### src/rtl/gb_bus_arbiter_if.sv
// gb_bus_arbiter_if: request/grant/read-return signals of the bus masters,
// plus the downstream system bus and the private HRAM bypass bus.
// Modport slave is the arbiter's view. Modport master is the view of the
// masters and memories around it.
interface gb_bus_arbiter_if #(
    parameter int NUM_MASTERS = 3,
    parameter int ADDR_W      = 16,
    parameter int DATA_W      = 8
);
    // Master side (packed; master i at [i*W +: W])
    logic [NUM_MASTERS-1:0]        m_req;
    logic [NUM_MASTERS-1:0]        m_we;
    logic [NUM_MASTERS-1:0]        m_lock;
    logic [NUM_MASTERS*ADDR_W-1:0] m_addr;
    logic [NUM_MASTERS*DATA_W-1:0] m_wdata;
    logic [NUM_MASTERS-1:0]        m_gnt;
    logic [NUM_MASTERS-1:0]        m_rvalid;
    logic [NUM_MASTERS*DATA_W-1:0] m_rdata;

    // Downstream system bus
    logic [ADDR_W-1:0]             s_addr;
    logic [DATA_W-1:0]             s_wdata;
    logic                          s_read_en;
    logic                          s_write_en;
    logic [DATA_W-1:0]             s_rdata;

    // HRAM bypass bus (CPU only)
    logic [ADDR_W-1:0]             h_addr;
    logic [DATA_W-1:0]             h_wdata;
    logic                          h_read_en;
    logic                          h_write_en;
    logic [DATA_W-1:0]             h_rdata;

    modport slave (
        input  m_req, m_we, m_lock, m_addr, m_wdata, s_rdata, h_rdata,
        output m_gnt, m_rvalid, m_rdata,
               s_addr, s_wdata, s_read_en, s_write_en,
               h_addr, h_wdata, h_read_en, h_write_en
    );

    modport master (
        output m_req, m_we, m_lock, m_addr, m_wdata, s_rdata, h_rdata,
        input  m_gnt, m_rvalid, m_rdata,
               s_addr, s_wdata, s_read_en, s_write_en,
               h_addr, h_wdata, h_read_en, h_write_en
    );
endinterface

### src/rtl/gb_bus_arbiter.sv
// gb_bus_arbiter: multi-master front end for the system bus.
// Master 0 is the CPU. Masters 1..NUM_MASTERS-1 are DMA engines that always
// beat the CPU and rotate among themselves round-robin. A granted master with
// m_lock set keeps the bus (OWNED) until it drops m_lock. CPU accesses to the
// HRAM window use the bypass port and are never blocked.
// Reads return one cycle after the grant through registered m_rdata/m_rvalid.
// Optional feature: define GB_ARB_STALL_CNT_EN for per-master 16-bit
// saturating stall counters. Otherwise stall_cnt_o is 0.
module gb_bus_arbiter #(
    parameter int                NUM_MASTERS = 3,
    parameter int                ADDR_W      = 16,
    parameter int                DATA_W      = 8,
    parameter logic [ADDR_W-1:0] HRAM_LO     = 16'hFF80,
    parameter logic [ADDR_W-1:0] HRAM_HI     = 16'hFFFE
) (
    input  logic                              clk,
    input  logic                              reset,
    gb_bus_arbiter_if.slave                   bus,
    output logic [$clog2(NUM_MASTERS):0]      owner_o,
    output logic                              locked_o,
    input  logic                              stall_clr_i,
    output logic [NUM_MASTERS*16-1:0]         stall_cnt_o
);
    localparam int OWN_W = $clog2(NUM_MASTERS) + 1;

    typedef enum logic {ST_IDLE, ST_OWNED} state_t;

    state_t                        state_q;
    logic [OWN_W-1:0]              owner_q;
    logic [OWN_W-1:0]              rr_ptr_q;
    logic [OWN_W-1:0]              rr_ptr_d;
    logic [NUM_MASTERS-1:0]        rvalid_q;
    logic [NUM_MASTERS*DATA_W-1:0] rdata_q;

    logic [ADDR_W-1:0]             cpu_addr;
    logic                          bypass_hit;
    logic [NUM_MASTERS-1:0]        ds_req;
    logic                          owner_hold;
    logic                          grant_valid;
    logic [OWN_W-1:0]              winner;
    logic [ADDR_W-1:0]             winner_addr;
    logic [DATA_W-1:0]             winner_wdata;
    logic                          winner_we;
    logic                          winner_lock;

    assign cpu_addr   = bus.m_addr[ADDR_W-1:0];
    // Grants are suppressed while reset is held.
    assign bypass_hit = !reset && bus.m_req[0] &&
                        (cpu_addr >= HRAM_LO) && (cpu_addr <= HRAM_HI);

    // Downstream requests: a CPU bypass access never competes for the bus.
    always_comb begin
        // NOTE: every combinational output gets a default first so no latch is inferred.
        ds_req    = bus.m_req;
        ds_req[0] = bus.m_req[0] && !bypass_hit;
        if (reset) ds_req = '0;
    end

    // Pick the downstream winner: locked owner only, else DMA round-robin, else CPU.
    always_comb begin
        int idx;
        owner_hold  = 1'b0;
        grant_valid = 1'b0;
        winner      = '0;
        idx         = 0;
        for (int i = 0; i < NUM_MASTERS; i++) begin
            if (state_q == ST_OWNED && owner_q == OWN_W'(i) && bus.m_lock[i])
                owner_hold = 1'b1;
        end
        if (owner_hold) begin
            for (int i = 0; i < NUM_MASTERS; i++) begin
                if (owner_q == OWN_W'(i) && ds_req[i]) begin
                    grant_valid = 1'b1;
                    winner      = OWN_W'(i);
                end
            end
        end else begin
            if (ds_req[0]) begin
                grant_valid = 1'b1;
                winner      = '0;
            end
            // Walk furthest-first so the DMA master closest to rr_ptr is assigned last.
            for (int k = NUM_MASTERS - 2; k >= 0; k--) begin
                idx = int'(rr_ptr_q) + k;
                if (idx >= NUM_MASTERS) idx = idx - (NUM_MASTERS - 1);
                for (int j = 1; j < NUM_MASTERS; j++) begin
                    if (idx == j && ds_req[j]) begin
                        grant_valid = 1'b1;
                        winner      = OWN_W'(j);
                    end
                end
            end
        end
    end

    // Select the winner's request fields.
    always_comb begin
        winner_addr  = '0;
        winner_wdata = '0;
        winner_we    = 1'b0;
        winner_lock  = 1'b0;
        for (int i = 0; i < NUM_MASTERS; i++) begin
            if (winner == OWN_W'(i)) begin
                winner_addr  = bus.m_addr[i*ADDR_W +: ADDR_W];
                winner_wdata = bus.m_wdata[i*DATA_W +: DATA_W];
                winner_we    = bus.m_we[i];
                winner_lock  = bus.m_lock[i];
            end
        end
    end

    // Next round-robin pointer: one past the DMA winner, wrapping back to master 1.
    always_comb begin
        rr_ptr_d = rr_ptr_q;
        if (grant_valid && winner != '0)
            rr_ptr_d = (winner == OWN_W'(NUM_MASTERS - 1)) ? OWN_W'(1) : winner + OWN_W'(1);
    end

    // Grants and bus drive. Idle buses are driven to zero.
    always_comb begin
        bus.m_gnt = '0;
        for (int i = 0; i < NUM_MASTERS; i++) begin
            if (grant_valid && winner == OWN_W'(i)) bus.m_gnt[i] = 1'b1;
        end
        if (bypass_hit) bus.m_gnt[0] = 1'b1;

        bus.s_addr     = grant_valid ? winner_addr  : '0;
        bus.s_wdata    = grant_valid ? winner_wdata : '0;
        bus.s_read_en  = grant_valid && !winner_we;
        bus.s_write_en = grant_valid &&  winner_we;

        bus.h_addr     = bypass_hit ? cpu_addr : '0;
        bus.h_wdata    = bypass_hit ? bus.m_wdata[DATA_W-1:0] : '0;
        bus.h_read_en  = bypass_hit && !bus.m_we[0];
        bus.h_write_en = bypass_hit &&  bus.m_we[0];
    end

    // Ownership FSM: enter OWNED on a locked grant, stay while the owner holds m_lock.
    always_ff @(posedge clk) begin
        // NOTE: sequential state uses non-blocking assignments only.
        if (reset) begin
            state_q  <= ST_IDLE;
            owner_q  <= '0;
            rr_ptr_q <= OWN_W'(1);
        end else begin
            rr_ptr_q <= rr_ptr_d;
            if (grant_valid) owner_q <= winner;
            if (grant_valid && winner_lock) state_q <= ST_OWNED;
            else if (owner_hold)            state_q <= ST_OWNED;
            else                            state_q <= ST_IDLE;
        end
    end

    // Read return: capture read data at the grant edge; pulse rvalid for one cycle.
    always_ff @(posedge clk) begin
        if (reset) begin
            rvalid_q <= '0;
            // NOTE: the read-data slots are reset because m_rdata must read 0 out of reset.
            rdata_q  <= '0;
        end else begin
            rvalid_q <= '0;
            for (int i = 0; i < NUM_MASTERS; i++) begin
                if (bus.m_gnt[i] && !bus.m_we[i]) begin
                    rvalid_q[i] <= 1'b1;
                    rdata_q[i*DATA_W +: DATA_W] <= (i == 0 && bypass_hit) ? bus.h_rdata : bus.s_rdata;
                end
            end
        end
    end

    assign bus.m_rvalid = rvalid_q;
    assign bus.m_rdata  = rdata_q;
    assign owner_o      = owner_q;
    assign locked_o     = (state_q == ST_OWNED);

`ifdef GB_ARB_STALL_CNT_EN
    logic [NUM_MASTERS*16-1:0] stall_cnt_q;

    // Saturating stall counters: count cycles requesting without a grant; clear wins.
    always_ff @(posedge clk) begin
        if (reset || stall_clr_i) begin
            stall_cnt_q <= '0;
        end else begin
            for (int i = 0; i < NUM_MASTERS; i++) begin
                if (bus.m_req[i] && !bus.m_gnt[i] && stall_cnt_q[i*16 +: 16] != 16'hFFFF)
                    stall_cnt_q[i*16 +: 16] <= stall_cnt_q[i*16 +: 16] + 16'd1;
            end
        end
    end

    assign stall_cnt_o = stall_cnt_q;
`else
    logic unused_stall_clr;
    assign unused_stall_clr = stall_clr_i;
    assign stall_cnt_o      = '0;
`endif
endmodule
### src/flat_wrapper.sv
// flat-port wrapper written by rule: the top's interface ports become plain ports
module gb_bus_arbiter_flat 
#(
    parameter int                NUM_MASTERS = 3,
    parameter int                ADDR_W      = 16,
    parameter int                DATA_W      = 8,
    parameter logic [ADDR_W-1:0] HRAM_LO     = 16'hFF80,
    parameter logic [ADDR_W-1:0] HRAM_HI     = 16'hFFFE
)
  (clk, reset, owner_o, locked_o, stall_clr_i, stall_cnt_o, bus_m_req, bus_m_we, bus_m_lock, bus_m_addr, bus_m_wdata, bus_s_rdata, bus_h_rdata, bus_m_gnt, bus_m_rvalid, bus_m_rdata, bus_s_addr, bus_s_wdata, bus_s_read_en, bus_s_write_en, bus_h_addr, bus_h_wdata, bus_h_read_en, bus_h_write_en);
  gb_bus_arbiter_if #(.NUM_MASTERS(NUM_MASTERS), .ADDR_W(ADDR_W), .DATA_W(DATA_W)) bus_i ();
  input  logic clk;
  input  logic reset;
  output logic [$clog2(NUM_MASTERS):0] owner_o;
  output logic locked_o;
  input  logic stall_clr_i;
  output logic [NUM_MASTERS*16-1:0] stall_cnt_o;
  input wire logic [$bits(bus_i.m_req)-1:0] bus_m_req;
  input wire logic [$bits(bus_i.m_we)-1:0] bus_m_we;
  input wire logic [$bits(bus_i.m_lock)-1:0] bus_m_lock;
  input wire logic [$bits(bus_i.m_addr)-1:0] bus_m_addr;
  input wire logic [$bits(bus_i.m_wdata)-1:0] bus_m_wdata;
  input wire logic [$bits(bus_i.s_rdata)-1:0] bus_s_rdata;
  input wire logic [$bits(bus_i.h_rdata)-1:0] bus_h_rdata;
  output wire logic [$bits(bus_i.m_gnt)-1:0] bus_m_gnt;
  output wire logic [$bits(bus_i.m_rvalid)-1:0] bus_m_rvalid;
  output wire logic [$bits(bus_i.m_rdata)-1:0] bus_m_rdata;
  output wire logic [$bits(bus_i.s_addr)-1:0] bus_s_addr;
  output wire logic [$bits(bus_i.s_wdata)-1:0] bus_s_wdata;
  output wire logic [$bits(bus_i.s_read_en)-1:0] bus_s_read_en;
  output wire logic [$bits(bus_i.s_write_en)-1:0] bus_s_write_en;
  output wire logic [$bits(bus_i.h_addr)-1:0] bus_h_addr;
  output wire logic [$bits(bus_i.h_wdata)-1:0] bus_h_wdata;
  output wire logic [$bits(bus_i.h_read_en)-1:0] bus_h_read_en;
  output wire logic [$bits(bus_i.h_write_en)-1:0] bus_h_write_en;
  assign bus_i.m_req = bus_m_req;
  assign bus_i.m_we = bus_m_we;
  assign bus_i.m_lock = bus_m_lock;
  assign bus_i.m_addr = bus_m_addr;
  assign bus_i.m_wdata = bus_m_wdata;
  assign bus_i.s_rdata = bus_s_rdata;
  assign bus_i.h_rdata = bus_h_rdata;
  assign bus_m_gnt = bus_i.m_gnt;
  assign bus_m_rvalid = bus_i.m_rvalid;
  assign bus_m_rdata = bus_i.m_rdata;
  assign bus_s_addr = bus_i.s_addr;
  assign bus_s_wdata = bus_i.s_wdata;
  assign bus_s_read_en = bus_i.s_read_en;
  assign bus_s_write_en = bus_i.s_write_en;
  assign bus_h_addr = bus_i.h_addr;
  assign bus_h_wdata = bus_i.h_wdata;
  assign bus_h_read_en = bus_i.h_read_en;
  assign bus_h_write_en = bus_i.h_write_en;
  gb_bus_arbiter #(.NUM_MASTERS(NUM_MASTERS), .ADDR_W(ADDR_W), .DATA_W(DATA_W), .HRAM_LO(HRAM_LO), .HRAM_HI(HRAM_HI)) u_core (.clk(clk), .reset(reset), .bus(bus_i), .owner_o(owner_o), .locked_o(locked_o), .stall_clr_i(stall_clr_i), .stall_cnt_o(stall_cnt_o));
endmodule
### config.mk
export PLATFORM = ihp-sg13g2
export DESIGN_NAME = gb_bus_arbiter_flat
export DESIGN_NICKNAME = d
export VERILOG_FILES = /design/src/rtl/gb_bus_arbiter_if.sv /design/src/rtl/gb_bus_arbiter.sv /design/src/flat_wrapper.sv
export SDC_FILE = /design/constraint.sdc
export NUM_CORES = 1
export LEC_CHECK = 0
export BUFFER_PORTS_ARGS = -buffer_cell sg13g2_buf_2
export CAP_MARGIN = 5
export CORE_ASPECT_RATIO = 1.4
export CORE_MARGIN = 35
export CORE_UTILIZATION = 42
export DETAILED_ROUTE_END_ITERATION = 6
export HOLD_SLACK_MARGIN = 0.15
export PLACE_DENSITY = 0.83
export REMOVE_ABC_BUFFERS = 1
export SLEW_MARGIN = 40
export SYNTH_ARGS = -nofsm -noshare
export SYNTH_HDL_FRONTEND = slang
export SYNTH_SLANG_ARGS = --single-unit
### constraint.sdc
create_clock -name clk -period 3.1 [get_ports clk]
set_clock_uncertainty 0.15 [all_clocks]
set_input_delay 0.93 -clock clk [delete_from_list [all_inputs] [get_ports clk]]
set_output_delay 0.93 -clock clk [all_outputs]
set_load 0.02 [all_outputs]
==> results.ini, run 1 <==
[status]
outcome=finished with violations
violations=negative setup slack

[setup_path]
cp_max_fo=6
arrival_ns=3.18
cp-start-kind=input port
path_class=input port to register
path_cells=buf_16 > nor2b_2 > o21ai_1 > buf_1 > o21ai_1 > buf_1 > buf_1 > buf_1 > buf_1 > buf_1 > buf_1 > buf_1 > buf_1 > buf_1 > buf_1 > buf_1 > buf_1 > buf_1 > buf_1 > buf_1 > a21o_2 > buf_4 > mux2_1 > and2_1
crit_buf_inv=18
r2r-start=u_core.owner_o[1]$_SDFFE_PP0P_
max_stage_delay_ns=0.16
cp-end-kind=register
timing.rr.end=u_core.bus.m_rdata[20]$_SDFFE_PP0P_
cpMostUsedCell=buf_1
reg2reg_depth=24
rrSetupSlack_ns=0.32
required_ns=3.05
critPathSlowestCell=mux2_1
critical-path-top-delay-family=buffers and inverters

[cts]
numClockSinks=32
cts_buffer_depth=2
htree_levels=3
clock_latency_ns=0.22
cts_buffers=9
ctsHoldBuffers=0
clockRootBuffer=buf_4
cts_tree=built
clk_pin_slew_ns=0.04

[power]
power.density_mw_per_mm2=154
power.leakage_nw=237
ir_drop_mv=2.08
power.total_mw=1.14

[floorplanning]
fp.dieH_um=192
dieArea_sq_mm=0.0301
chipWidth_um=157
core_sq_mm=0.0102
fp-row-count=31
taps=0
start_util_pct=43.7
io_pins=234

[synth]
ys_ff_latch=32
yosysSeqAreaShare_pct=35.3
syn_area_sq_mm=0.00445
synth_area_leader_cell=dfrbpq_1
synthFlopType=dfrbpq_1
synthTopCellsByCount=65 x buf_1, 58 x nand2_1, 32 x dfrbpq_1
yosysUniqueCellTypes=29
avgSynthCellArea_sq_um=12.7
synth_area_leaders=dfrbpq_1 35%, buf_1 11%, nand2_1 9.5%, and2_1 6.3%, a22oi_1 6.1%
syn_inst=350
ys.warnings.count=1
synth_top_area_share_pct=35.3
yosysMostFrequentCell=buf_1

[sta]
period_share_pct=104
finalWorstSetupSlack_ns=-0.126
setup_tns_ns=-2.88
hold_viol_final=0
rsz0062_at_grt=yes
worst_slew_pin_slew_ns=0.230
slew_violations=0
drv_fanout=0
slew_headroom_pct=90.8
setup_viol=30
hold-worst-slack_ns=0.155
max_freq_ghz=0.310
layout_min_cycle_time_ns=3.23

[run]
max_cap_viol_count=0

[layout]
insertedDiodeCount=0
stdcell_area_sq_mm=0.00740
area_delta_synth_final_pct=66.4
n_fill_cell=477
nNetsFinal=732
utilization_pct=72.7
finalNonFillerCells=630
drive_above_1_share_pct=39.2

[route]
drtAntennaViolNets=0
drt_iter0_markers=257
via_per_inst=5.31
drt-total-wl_um=21300
routedWlPerCell_um=33.7
drtPass1Iterations=5
drc=0
via_count=3343

[global_routing]
grt_first_pass_wirelength_um=26900
grt_usage_pct=8.66
grt_pass1_vias=3189
antenna_found_initial=0
grt_max_degree=9
grt.overflow.total=0

[place]
hpwl_um=17400
dp.cells=579
place_congestion=0.621
place_area_sq_mm=0.00647
pre_cts_slack_ns=-0.0287
io_buffers=183

[worst_hold_path]
min_from=u_core.bus.m_rdata[10]$_SDFFE_PP0P_
hold_depth=2
hold_path.class=register to register
holdPathEnd=u_core.bus.m_rdata[10]$_SDFFE_PP0P_

==> layer usage <==
layer | vias to the layer above | wire length (um) | global-route usage [%]
Metal1 | 1626 | - | -
Metal2 | 1531 | 10900 | 21.1
Metal3 | 186 | 9150 | 13.8
Metal4 | 0 | 1200 | 0.502
Metal5 | - | 0 | 0
==> state kept, by name, indices dropped and copies added (netlist names) <==
register and count:
u_core.bus.m_rdata 24, u_core.rr_ptr_q 2, u_core.owner_o 2, u_core.bus.m_rvalid 3, u_core.locked_o 1
==> cell families after synthesis <==
kind of cell | synth area share, %
other | 0.327
buffers and inverters | 15.8
muxes | 3.67
and+or+nand+nor | 25.6
DFF | 35.3
AOI/OAI and AO/OA | 19.4
==> worst reg2reg max path, stage delays in order (launching register included) <==
cell and delay [ns]:
dfrbpq_1 0.18, buf_1 0.15, nor2b_2 0.10, o21ai_1 0.14
buf_1 0.11, o21ai_1 0.15, buf_1 0.11, buf_1 0.07
buf_1 0.07, buf_1 0.06, buf_1 0.08, buf_1 0.09
buf_1 0.07, buf_1 0.07, buf_1 0.07, buf_1 0.08
buf_1 0.08, buf_1 0.07, buf_1 0.07, buf_1 0.08
buf_1 0.07, a21o_2 0.14, buf_4 0.14, mux2_1 0.16
and2_1 0.08
==> cells in the final DEF (no fill, tap or decap), types with 2 or more instances in the layout <==
cell type / instances
a21o_1: 6
a21oi_1: 19
a221oi_1: 11
a22oi_1: 25
and2_1: 30
buf_1: 67
buf_16: 4
buf_2: 175
buf_4: 11
buf_8: 20
dfrbpq_1: 32
inv_1: 15
mux2_1: 9
nand2_1: 30
nand2_2: 28
nand2b_1: 11
nand3_1: 5
nand3b_1: 2
nand4_1: 2
nor2_1: 14
nor2b_1: 6
nor2b_2: 2
o21ai_1: 17
tiehi: 32
tielo: 49
==> power by group <==
part	internal [mW]	switching (mW)
registers	0.580	0.00710
clock network	0.106	0.0952
logic	0.160	0.192
total	0.846	0.295
==> how the worst max path moves through the flow <==
stage                         from                             endpoint  cells past startpoint  slack [ns]
CTS                  bus_m_lock[1]                       bus_s_addr[11]                     10       -0.01
global route         bus_m_lock[1]                        bus_s_read_en                      9       -0.22
detailed placement   bus_m_lock[0]                       bus_s_wdata[2]                     10       -0.03
floorplan           bus_m_addr[15]                        bus_h_read_en                      5       -0.56
global placement     bus_m_addr[1]                        bus_s_addr[5]                      9        0.01
finish               bus_m_lock[1]  u_core.bus.m_rdata[20]$_SDFFE_PP0P_                     24       -0.13
==> cell type report <==
type	count	area, sq um	share of cell area, %
Clock buffer	9	131	1.77
Multi-Input combinational cell	224	2270	30.7
Inverter	16	88.9	1.20
Tie cell	81	588	7.95
Timing Repair Buffer	268	2760	37.2
Sequential cell	32	1570	21.2
==> what timing repair did <==
action,4_1_cts,5_1_grt
pin swaps,3,42
endpoints found under the setup margin,14,38
cloned,0,0
endpoints found under the hold margin,0,0
gates resized for setup,22,43
setup buffers,24,27
Note: power is estimated with default switching activity, not from simulation.
==> run 2, diff against run 1 <==
--- a/config.mk
+++ b/config.mk
@@ -13,7 +13,6 @@
 export DETAILED_ROUTE_END_ITERATION = 6
 export HOLD_SLACK_MARGIN = 0.15
 export PLACE_DENSITY = 0.83
-export REMOVE_ABC_BUFFERS = 1
 export SLEW_MARGIN = 40
 export SYNTH_ARGS = -nofsm -noshare
 export SYNTH_HDL_FRONTEND = slang
==> results.ini, run 2 (synthesis results as in run 1) <==
[status]
outcome=finished with violations
violations=negative setup slack

[cts]
cts_buffers=9
numClockSinks=32
htree_levels=3
cts_buffer_depth=2
clk_pin_slew_ns=0.03
cts_tree=built
clock_latency_ns=0.21
clockRootBuffer=buf_4

[place]
place_congestion=0.666
pre_cts_slack_ns=-0.0533
io_buffers=183
hpwl_um=17600

[setup_path]
cp-end-kind=output port
cp-start-kind=input port
critPathSlowestCell=o21ai_1
critical-path-top-delay-family=compound AO/OA/AOI/OAI gates
arrival_ns=2.06
timing.rr.end=u_core.bus.m_rdata[11]$_SDFFE_PP0P_
crit_path_start=bus_m_lock[1]
path_class=input port to output port
reg2reg_depth=13
required_ns=2.02
cp_max_fo=7
crit_buf_inv=5
rrSetupSlack_ns=1.04
max_stage_delay_ns=0.14
r2r-start=u_core.owner_o[1]$_SDFFE_PP0P_
path_cells=buf_16 > nor2b_2 > o21ai_1 > buf_1 > o21ai_1 > a21oi_2 > buf_8 > buf_2 > a22oi_1 > nand2_2 > buf_8

[route]
drc=0
drt-total-wl_um=20900
drtAntennaViolNets=0
drtPass1Iterations=4
via_per_inst=5.35
drt_iter0_markers=227
routedWlPerCell_um=34.8
via_count=3221

[floorplanning]
fp-row-count=31
core_sq_mm=0.0102
fp.dieH_um=192
io_pins=234
dieArea_sq_mm=0.0301
taps=0
chipWidth_um=157
start_util_pct=43.7

[sta]
rsz0062_at_grt=yes
hold_viol_final=0
slew_headroom_pct=90.9
period_share_pct=101
drv_fanout=0
setup_tns_ns=-0.106
hold-worst-slack_ns=0.150
setup_viol=8
max_freq_ghz=0.319
worst_slew_pin_slew_ns=0.228
slew_violations=0
finalWorstSetupSlack_ns=-0.0355
layout_min_cycle_time_ns=3.14

[layout]
n_fill_cell=488
utilization_pct=70.7
layout_common_cells=173 x buf_2, 49 x tielo, 38 x buf_1
largest_register_ffs=24
nNetsFinal=704
area_delta_synth_final_pct=62.0
final_common_cell=buf_2
drive_above_1_share_pct=41.5
insertedDiodeCount=0

[global_routing]
grt_first_pass_wirelength_um=25800
grt_max_degree=9
grt_pass1_vias=3070
grt_usage_pct=8.27
antenna_found_initial=0
grt.overflow.total=0

[worst_hold_path]
holdPathEnd=u_core.bus.m_rdata[2]$_SDFFE_PP0P_
hold_path.class=register to register
min_from=u_core.bus.m_rdata[2]$_SDFFE_PP0P_
hold_depth=2

[power]
ir_drop_mv=1.83
p_int_uw=837
clockPowerShare_pct=17.9
pwr-share-seq_pct=52.3
p_sw_uw=286
power_frac_comb_pct=29.8
power.density_mw_per_mm2=156
sw_frac_of_total_pct=25.4
power.leakage_nw=247

[run]
max_cap_viol_count=0

[run 2: layout make-up]
| class | count | area (sq um) | area share [%] |
|---|---|---|---|
| clock buffer | 9 | 131 | 1.81 |
| inverter | 16 | 88.9 | 1.23 |
| multi-input combinational | 224 | 2280 | 31.7 |
| sequential | 32 | 1570 | 21.8 |
| tie | 81 | 588 | 8.16 |
| timing repair buffer | 240 | 2550 | 35.3 |
[run 2: routing by layer]
layer   up-vias  global-route usage (%)  wire length, um
Metal3      134                    15.7            11100
Metal2     1516                    17.4             9150
Metal1     1569                       -                -
Metal5        -                       0                6
Metal4        2                       0              712
[run 2: worst register-to-register path, stage delays in order (launching register included)]
cell and delay [ns]:
dfrbpq_1 0.23, buf_1 0.16, mux2_1 0.21, buf_1 0.09, and2_1 0.07, o21ai_1 0.13
buf_8 0.12, buf_1 0.08, buf_1 0.08, nor2b_2 0.15, buf_1 0.15, buf_1 0.14
nand2b_1 0.09, a21oi_1 0.07
[run 2: worst max path at each step]
stage	slack (ns)	to	cells after the start
6_report	-0.04	bus_s_addr[2]	11
3_3_place_gp	-0.007	bus_s_wdata[0]	9
2_1_floorplan	0.11	bus_h_addr[0]	7
3_5_place_dp	-0.05	bus_s_wdata[2]	9
5_1_grt	-0.08	bus_s_addr[12]	11
4_1_cts	0.004	bus_s_wdata[2]	10
[run 2: metrics by stage]
stage / area [sq um] / cells / power, mW
after floorplan: 5020 / 429 / 0.743
after global placement: 6510 / 584 / 0.855
after detailed placement: 6510 / 584 / 0.861
after CTS: 6690 / 597 / 1.07
after global routing: 7200 / 602 / 1.17
final: 7200 / 602 / 1.12
[run 2: repair_timing]
action | CTS | global route
setup buffers | 4 | 5
setup endpoints to repair | 16 | 25
hold buffers | 0 | 0
gates resized for setup | 3 | 62
endpoints found under the hold margin | 0 | 0
pin swaps | 3 | 38
[run 2: power by group through the flow]
| stage | Clock (mW) | Sequential [mW] | Combinational (mW) |
|---|---|---|---|
| final | 0.201 | 0.587 | 0.335 |
| after global routing | 0.225 | 0.588 | 0.358 |
| after CTS | 0.208 | 0.587 | 0.271 |
| after detailed placement | 0 | 0.593 | 0.267 |
| after global placement | 0 | 0.592 | 0.262 |
| after floorplan | 0 | 0.601 | 0.142 |
==> run 3, diff against run 2 <==
--- a/config.mk
+++ b/config.mk
@@ -5,14 +5,14 @@
 export SDC_FILE = /design/constraint.sdc
 export NUM_CORES = 1
 export LEC_CHECK = 0
+export ABC_AREA = 1
 export BUFFER_PORTS_ARGS = -buffer_cell sg13g2_buf_2
 export CAP_MARGIN = 5
 export CORE_ASPECT_RATIO = 1.4
-export CORE_MARGIN = 35
-export CORE_UTILIZATION = 42
+export CORE_UTILIZATION = 41
 export DETAILED_ROUTE_END_ITERATION = 6
 export HOLD_SLACK_MARGIN = 0.15
-export PLACE_DENSITY = 0.83
+export PLACE_DENSITY = 0.82
 export SLEW_MARGIN = 40
 export SYNTH_ARGS = -nofsm -noshare
 export SYNTH_HDL_FRONTEND = slang
==> results.ini, run 3 <==
[status]
outcome=finished with violations
violations=negative setup slack

[setup_path]
path_cells=buf_2 > nand2_1 > nor2_1 > a21oi_1 > nand2_2 > nand3_1 > nand2_1 > nand3_1 > inv_2 > buf_1 > a22oi_1 > o21ai_1 > buf_2
cp-end-kind=output port
cp_max_fo=5
critPathSlowestCell=nand3_1
crit_buf_inv=4
critical-path-top-delay-family=simple AND/OR/NAND/NOR gates
cp-start-kind=input port
max_stage_delay_ns=0.13
arrival_ns=2.02
path_class=input port to output port
required_ns=2.02

[route]
via_per_inst=4.82
drtPass1Iterations=4
drtAntennaViolNets=0
via_count=3030
drc=0
drt_iter0_markers=215
routedWlPerCell_um=24.0
wl_metal3_um=6840
wl_metal2_um=7810
drt-total-wl_um=15100
route.metal4.wl_um=432

[synth]
yosys.area_share.xor_xnor_pct=0
ys.warnings.count=1
avgSynthCellArea_sq_um=11.6
yosysMostFrequentCell=nand2_1
yosysSeqAreaShare_pct=36.2
synth_area_leader_cell=dfrbpq_1
synthSimpleGateAreaFrac_pct=31.6
synthTopCellsByCount=72 x nand2_1, 64 x buf_1, 36 x a21oi_1
syn_inst=374
synth_compound_area_share_pct=15.3
synth_comb_area_leader=simple AND/OR/NAND/NOR gates
yosysUniqueCellTypes=22
synth_mux_area_share_pct=0
synth_top_area_share_pct=36.2
synth_area_leaders=dfrbpq_1 36%, nand2_1 12%, buf_1 11%, a21oi_1 7.5%, nand3_1 6.9%
ys_ff_latch=32
syn_area_sq_mm=0.00434
synthFlopType=dfrbpq_1

[sta]
slew_violations=0
rsz0062_at_grt=yes
hold-worst-slack_ns=0.152
max_freq_ghz=0.322
worst_slew_pin_slew_ns=0.173
drv_fanout=0
slew_headroom_pct=93.1
hold_viol_final=0
layout_min_cycle_time_ns=3.10
finalWorstSetupSlack_ns=-0.00157
setup_viol=1
period_share_pct=100
setup_tns_ns=-0.00157

[power]
p_int_uw=905
power.total_mw=1.28
power.density_mw_per_mm2=189
sw_frac_of_total_pct=29.3
power.leakage_nw=254
p_sw_uw=376
ir_drop_mv=2.12
pwr-share-seq_pct=48.6
clockPowerShare_pct=15.7
power_frac_comb_pct=35.8

[layout]
final_common_cell=buf_2
drive_above_1_share_pct=37.4
layout_common_cells=191 x buf_2, 60 x nand2_1, 49 x tielo
n_fill_cell=533
nNetsFinal=731
largest_register_ffs=24
insertedDiodeCount=0
stdcell_area_sq_mm=0.00678
finalNonFillerCells=629
utilization_pct=67.0
area_delta_synth_final_pct=56.3

[global_routing]
grt.overflow.total=0
grt_first_pass_wirelength_um=21000
antenna_found_initial=0
grt_pass1_vias=2993
grt_usage_pct=9.93
grt_max_degree=9

[cts]
cts_buffers=9
clockRootBuffer=buf_4
clock_latency_ns=0.21
cts_tree=built
cts_buffer_depth=2
clk_pin_slew_ns=0.04
htree_levels=3
numClockSinks=32

[floorplanning]
taps=0
io_pins=234
chipWidth_um=122
dieArea_sq_mm=0.0191
core_sq_mm=0.0101
start_util_pct=42.8
fp.dieH_um=157
fp-row-count=31

[place]
hpwl_um=13000
dp.cells=610
pre_cts_slack_ns=-0.0488
io_buffers=183
place_congestion=0.591
place_area_sq_mm=0.00639

[worst_hold_path]
hold_path.class=register to register

[run]
max_cap_viol_count=0

[run 3: worst reg2reg max path, delay by kind of cell (launching register included)]
family	cells	stage delay (ns)
AO/OA/AOI/OAI	2	0.20
buffers and inverters	5	0.56
flip-flops	1	0.23
AND/OR/NAND/NOR	8	0.70
[run 3: cells by family (layout without fill, tap and decap cells)]
kind of cell / Yosys count / in the layout
other: 2 / 81
buffers and inverters: 101 / 277
DFF: 32 / 32
and+or+nand+nor: 168 / 168
AOI/OAI and AO/OA: 71 / 71
[run 3: layout make-up]
class	count	area (sq um)	area share, %
repair buffers	238	2220	32.7
multi-input cells	239	2110	31.1
clock buffers	9	131	1.93
flip-flops and latches	32	1570	23.1
tie cells	81	588	8.67
inverters	30	167	2.46
[run 3: path summary, 6_finish.rpt]
kind / from / to / slack, ns / cells past startpoint
max reg2reg: u_core.owner_o[0]$_SDFFE_PP0P_ / u_core.bus.m_rdata[17]$_SDFFE_PP0P_ / 1.13 / 15
min: u_core.rr_ptr_q[1]$_SDFFE_PP0P_ / u_core.rr_ptr_q[1]$_SDFFE_PP0P_ / 0.15 / 2
min reg2reg: u_core.rr_ptr_q[1]$_SDFFE_PP0P_ / u_core.rr_ptr_q[1]$_SDFFE_PP0P_ / 0.15 / 2
max: bus_m_addr[4] / bus_s_wdata[1] / -0.002 / 13
[run 3: repair_timing]
action	CTS	global route
cloned	0	0
setup buffers	2	9
hold buffers	0	0
gates resized for setup	6	28
pin swaps	1	4
endpoints found under the setup margin	30	41
[run 3: routing by layer]
layer / global-route usage [%] / up-vias / part of all wire, %
Metal3: 14.9 / 73 / 45
Metal4: 0.121 / 0 / 2.9
Metal2: 25.8 / 1352 / 52
Metal5: 0 / - / 0
Metal1: - / 1605 / -
[run 3: power groups by stage]
stage | clock network [mW] | logic (mW) | registers, mW
floorplan | 0 | 0.223 | 0.645
global placement | 0 | 0.410 | 0.626
detailed placement | 0 | 0.418 | 0.628
CTS | 0.205 | 0.422 | 0.622
global route | 0.219 | 0.495 | 0.625
finish | 0.201 | 0.458 | 0.622
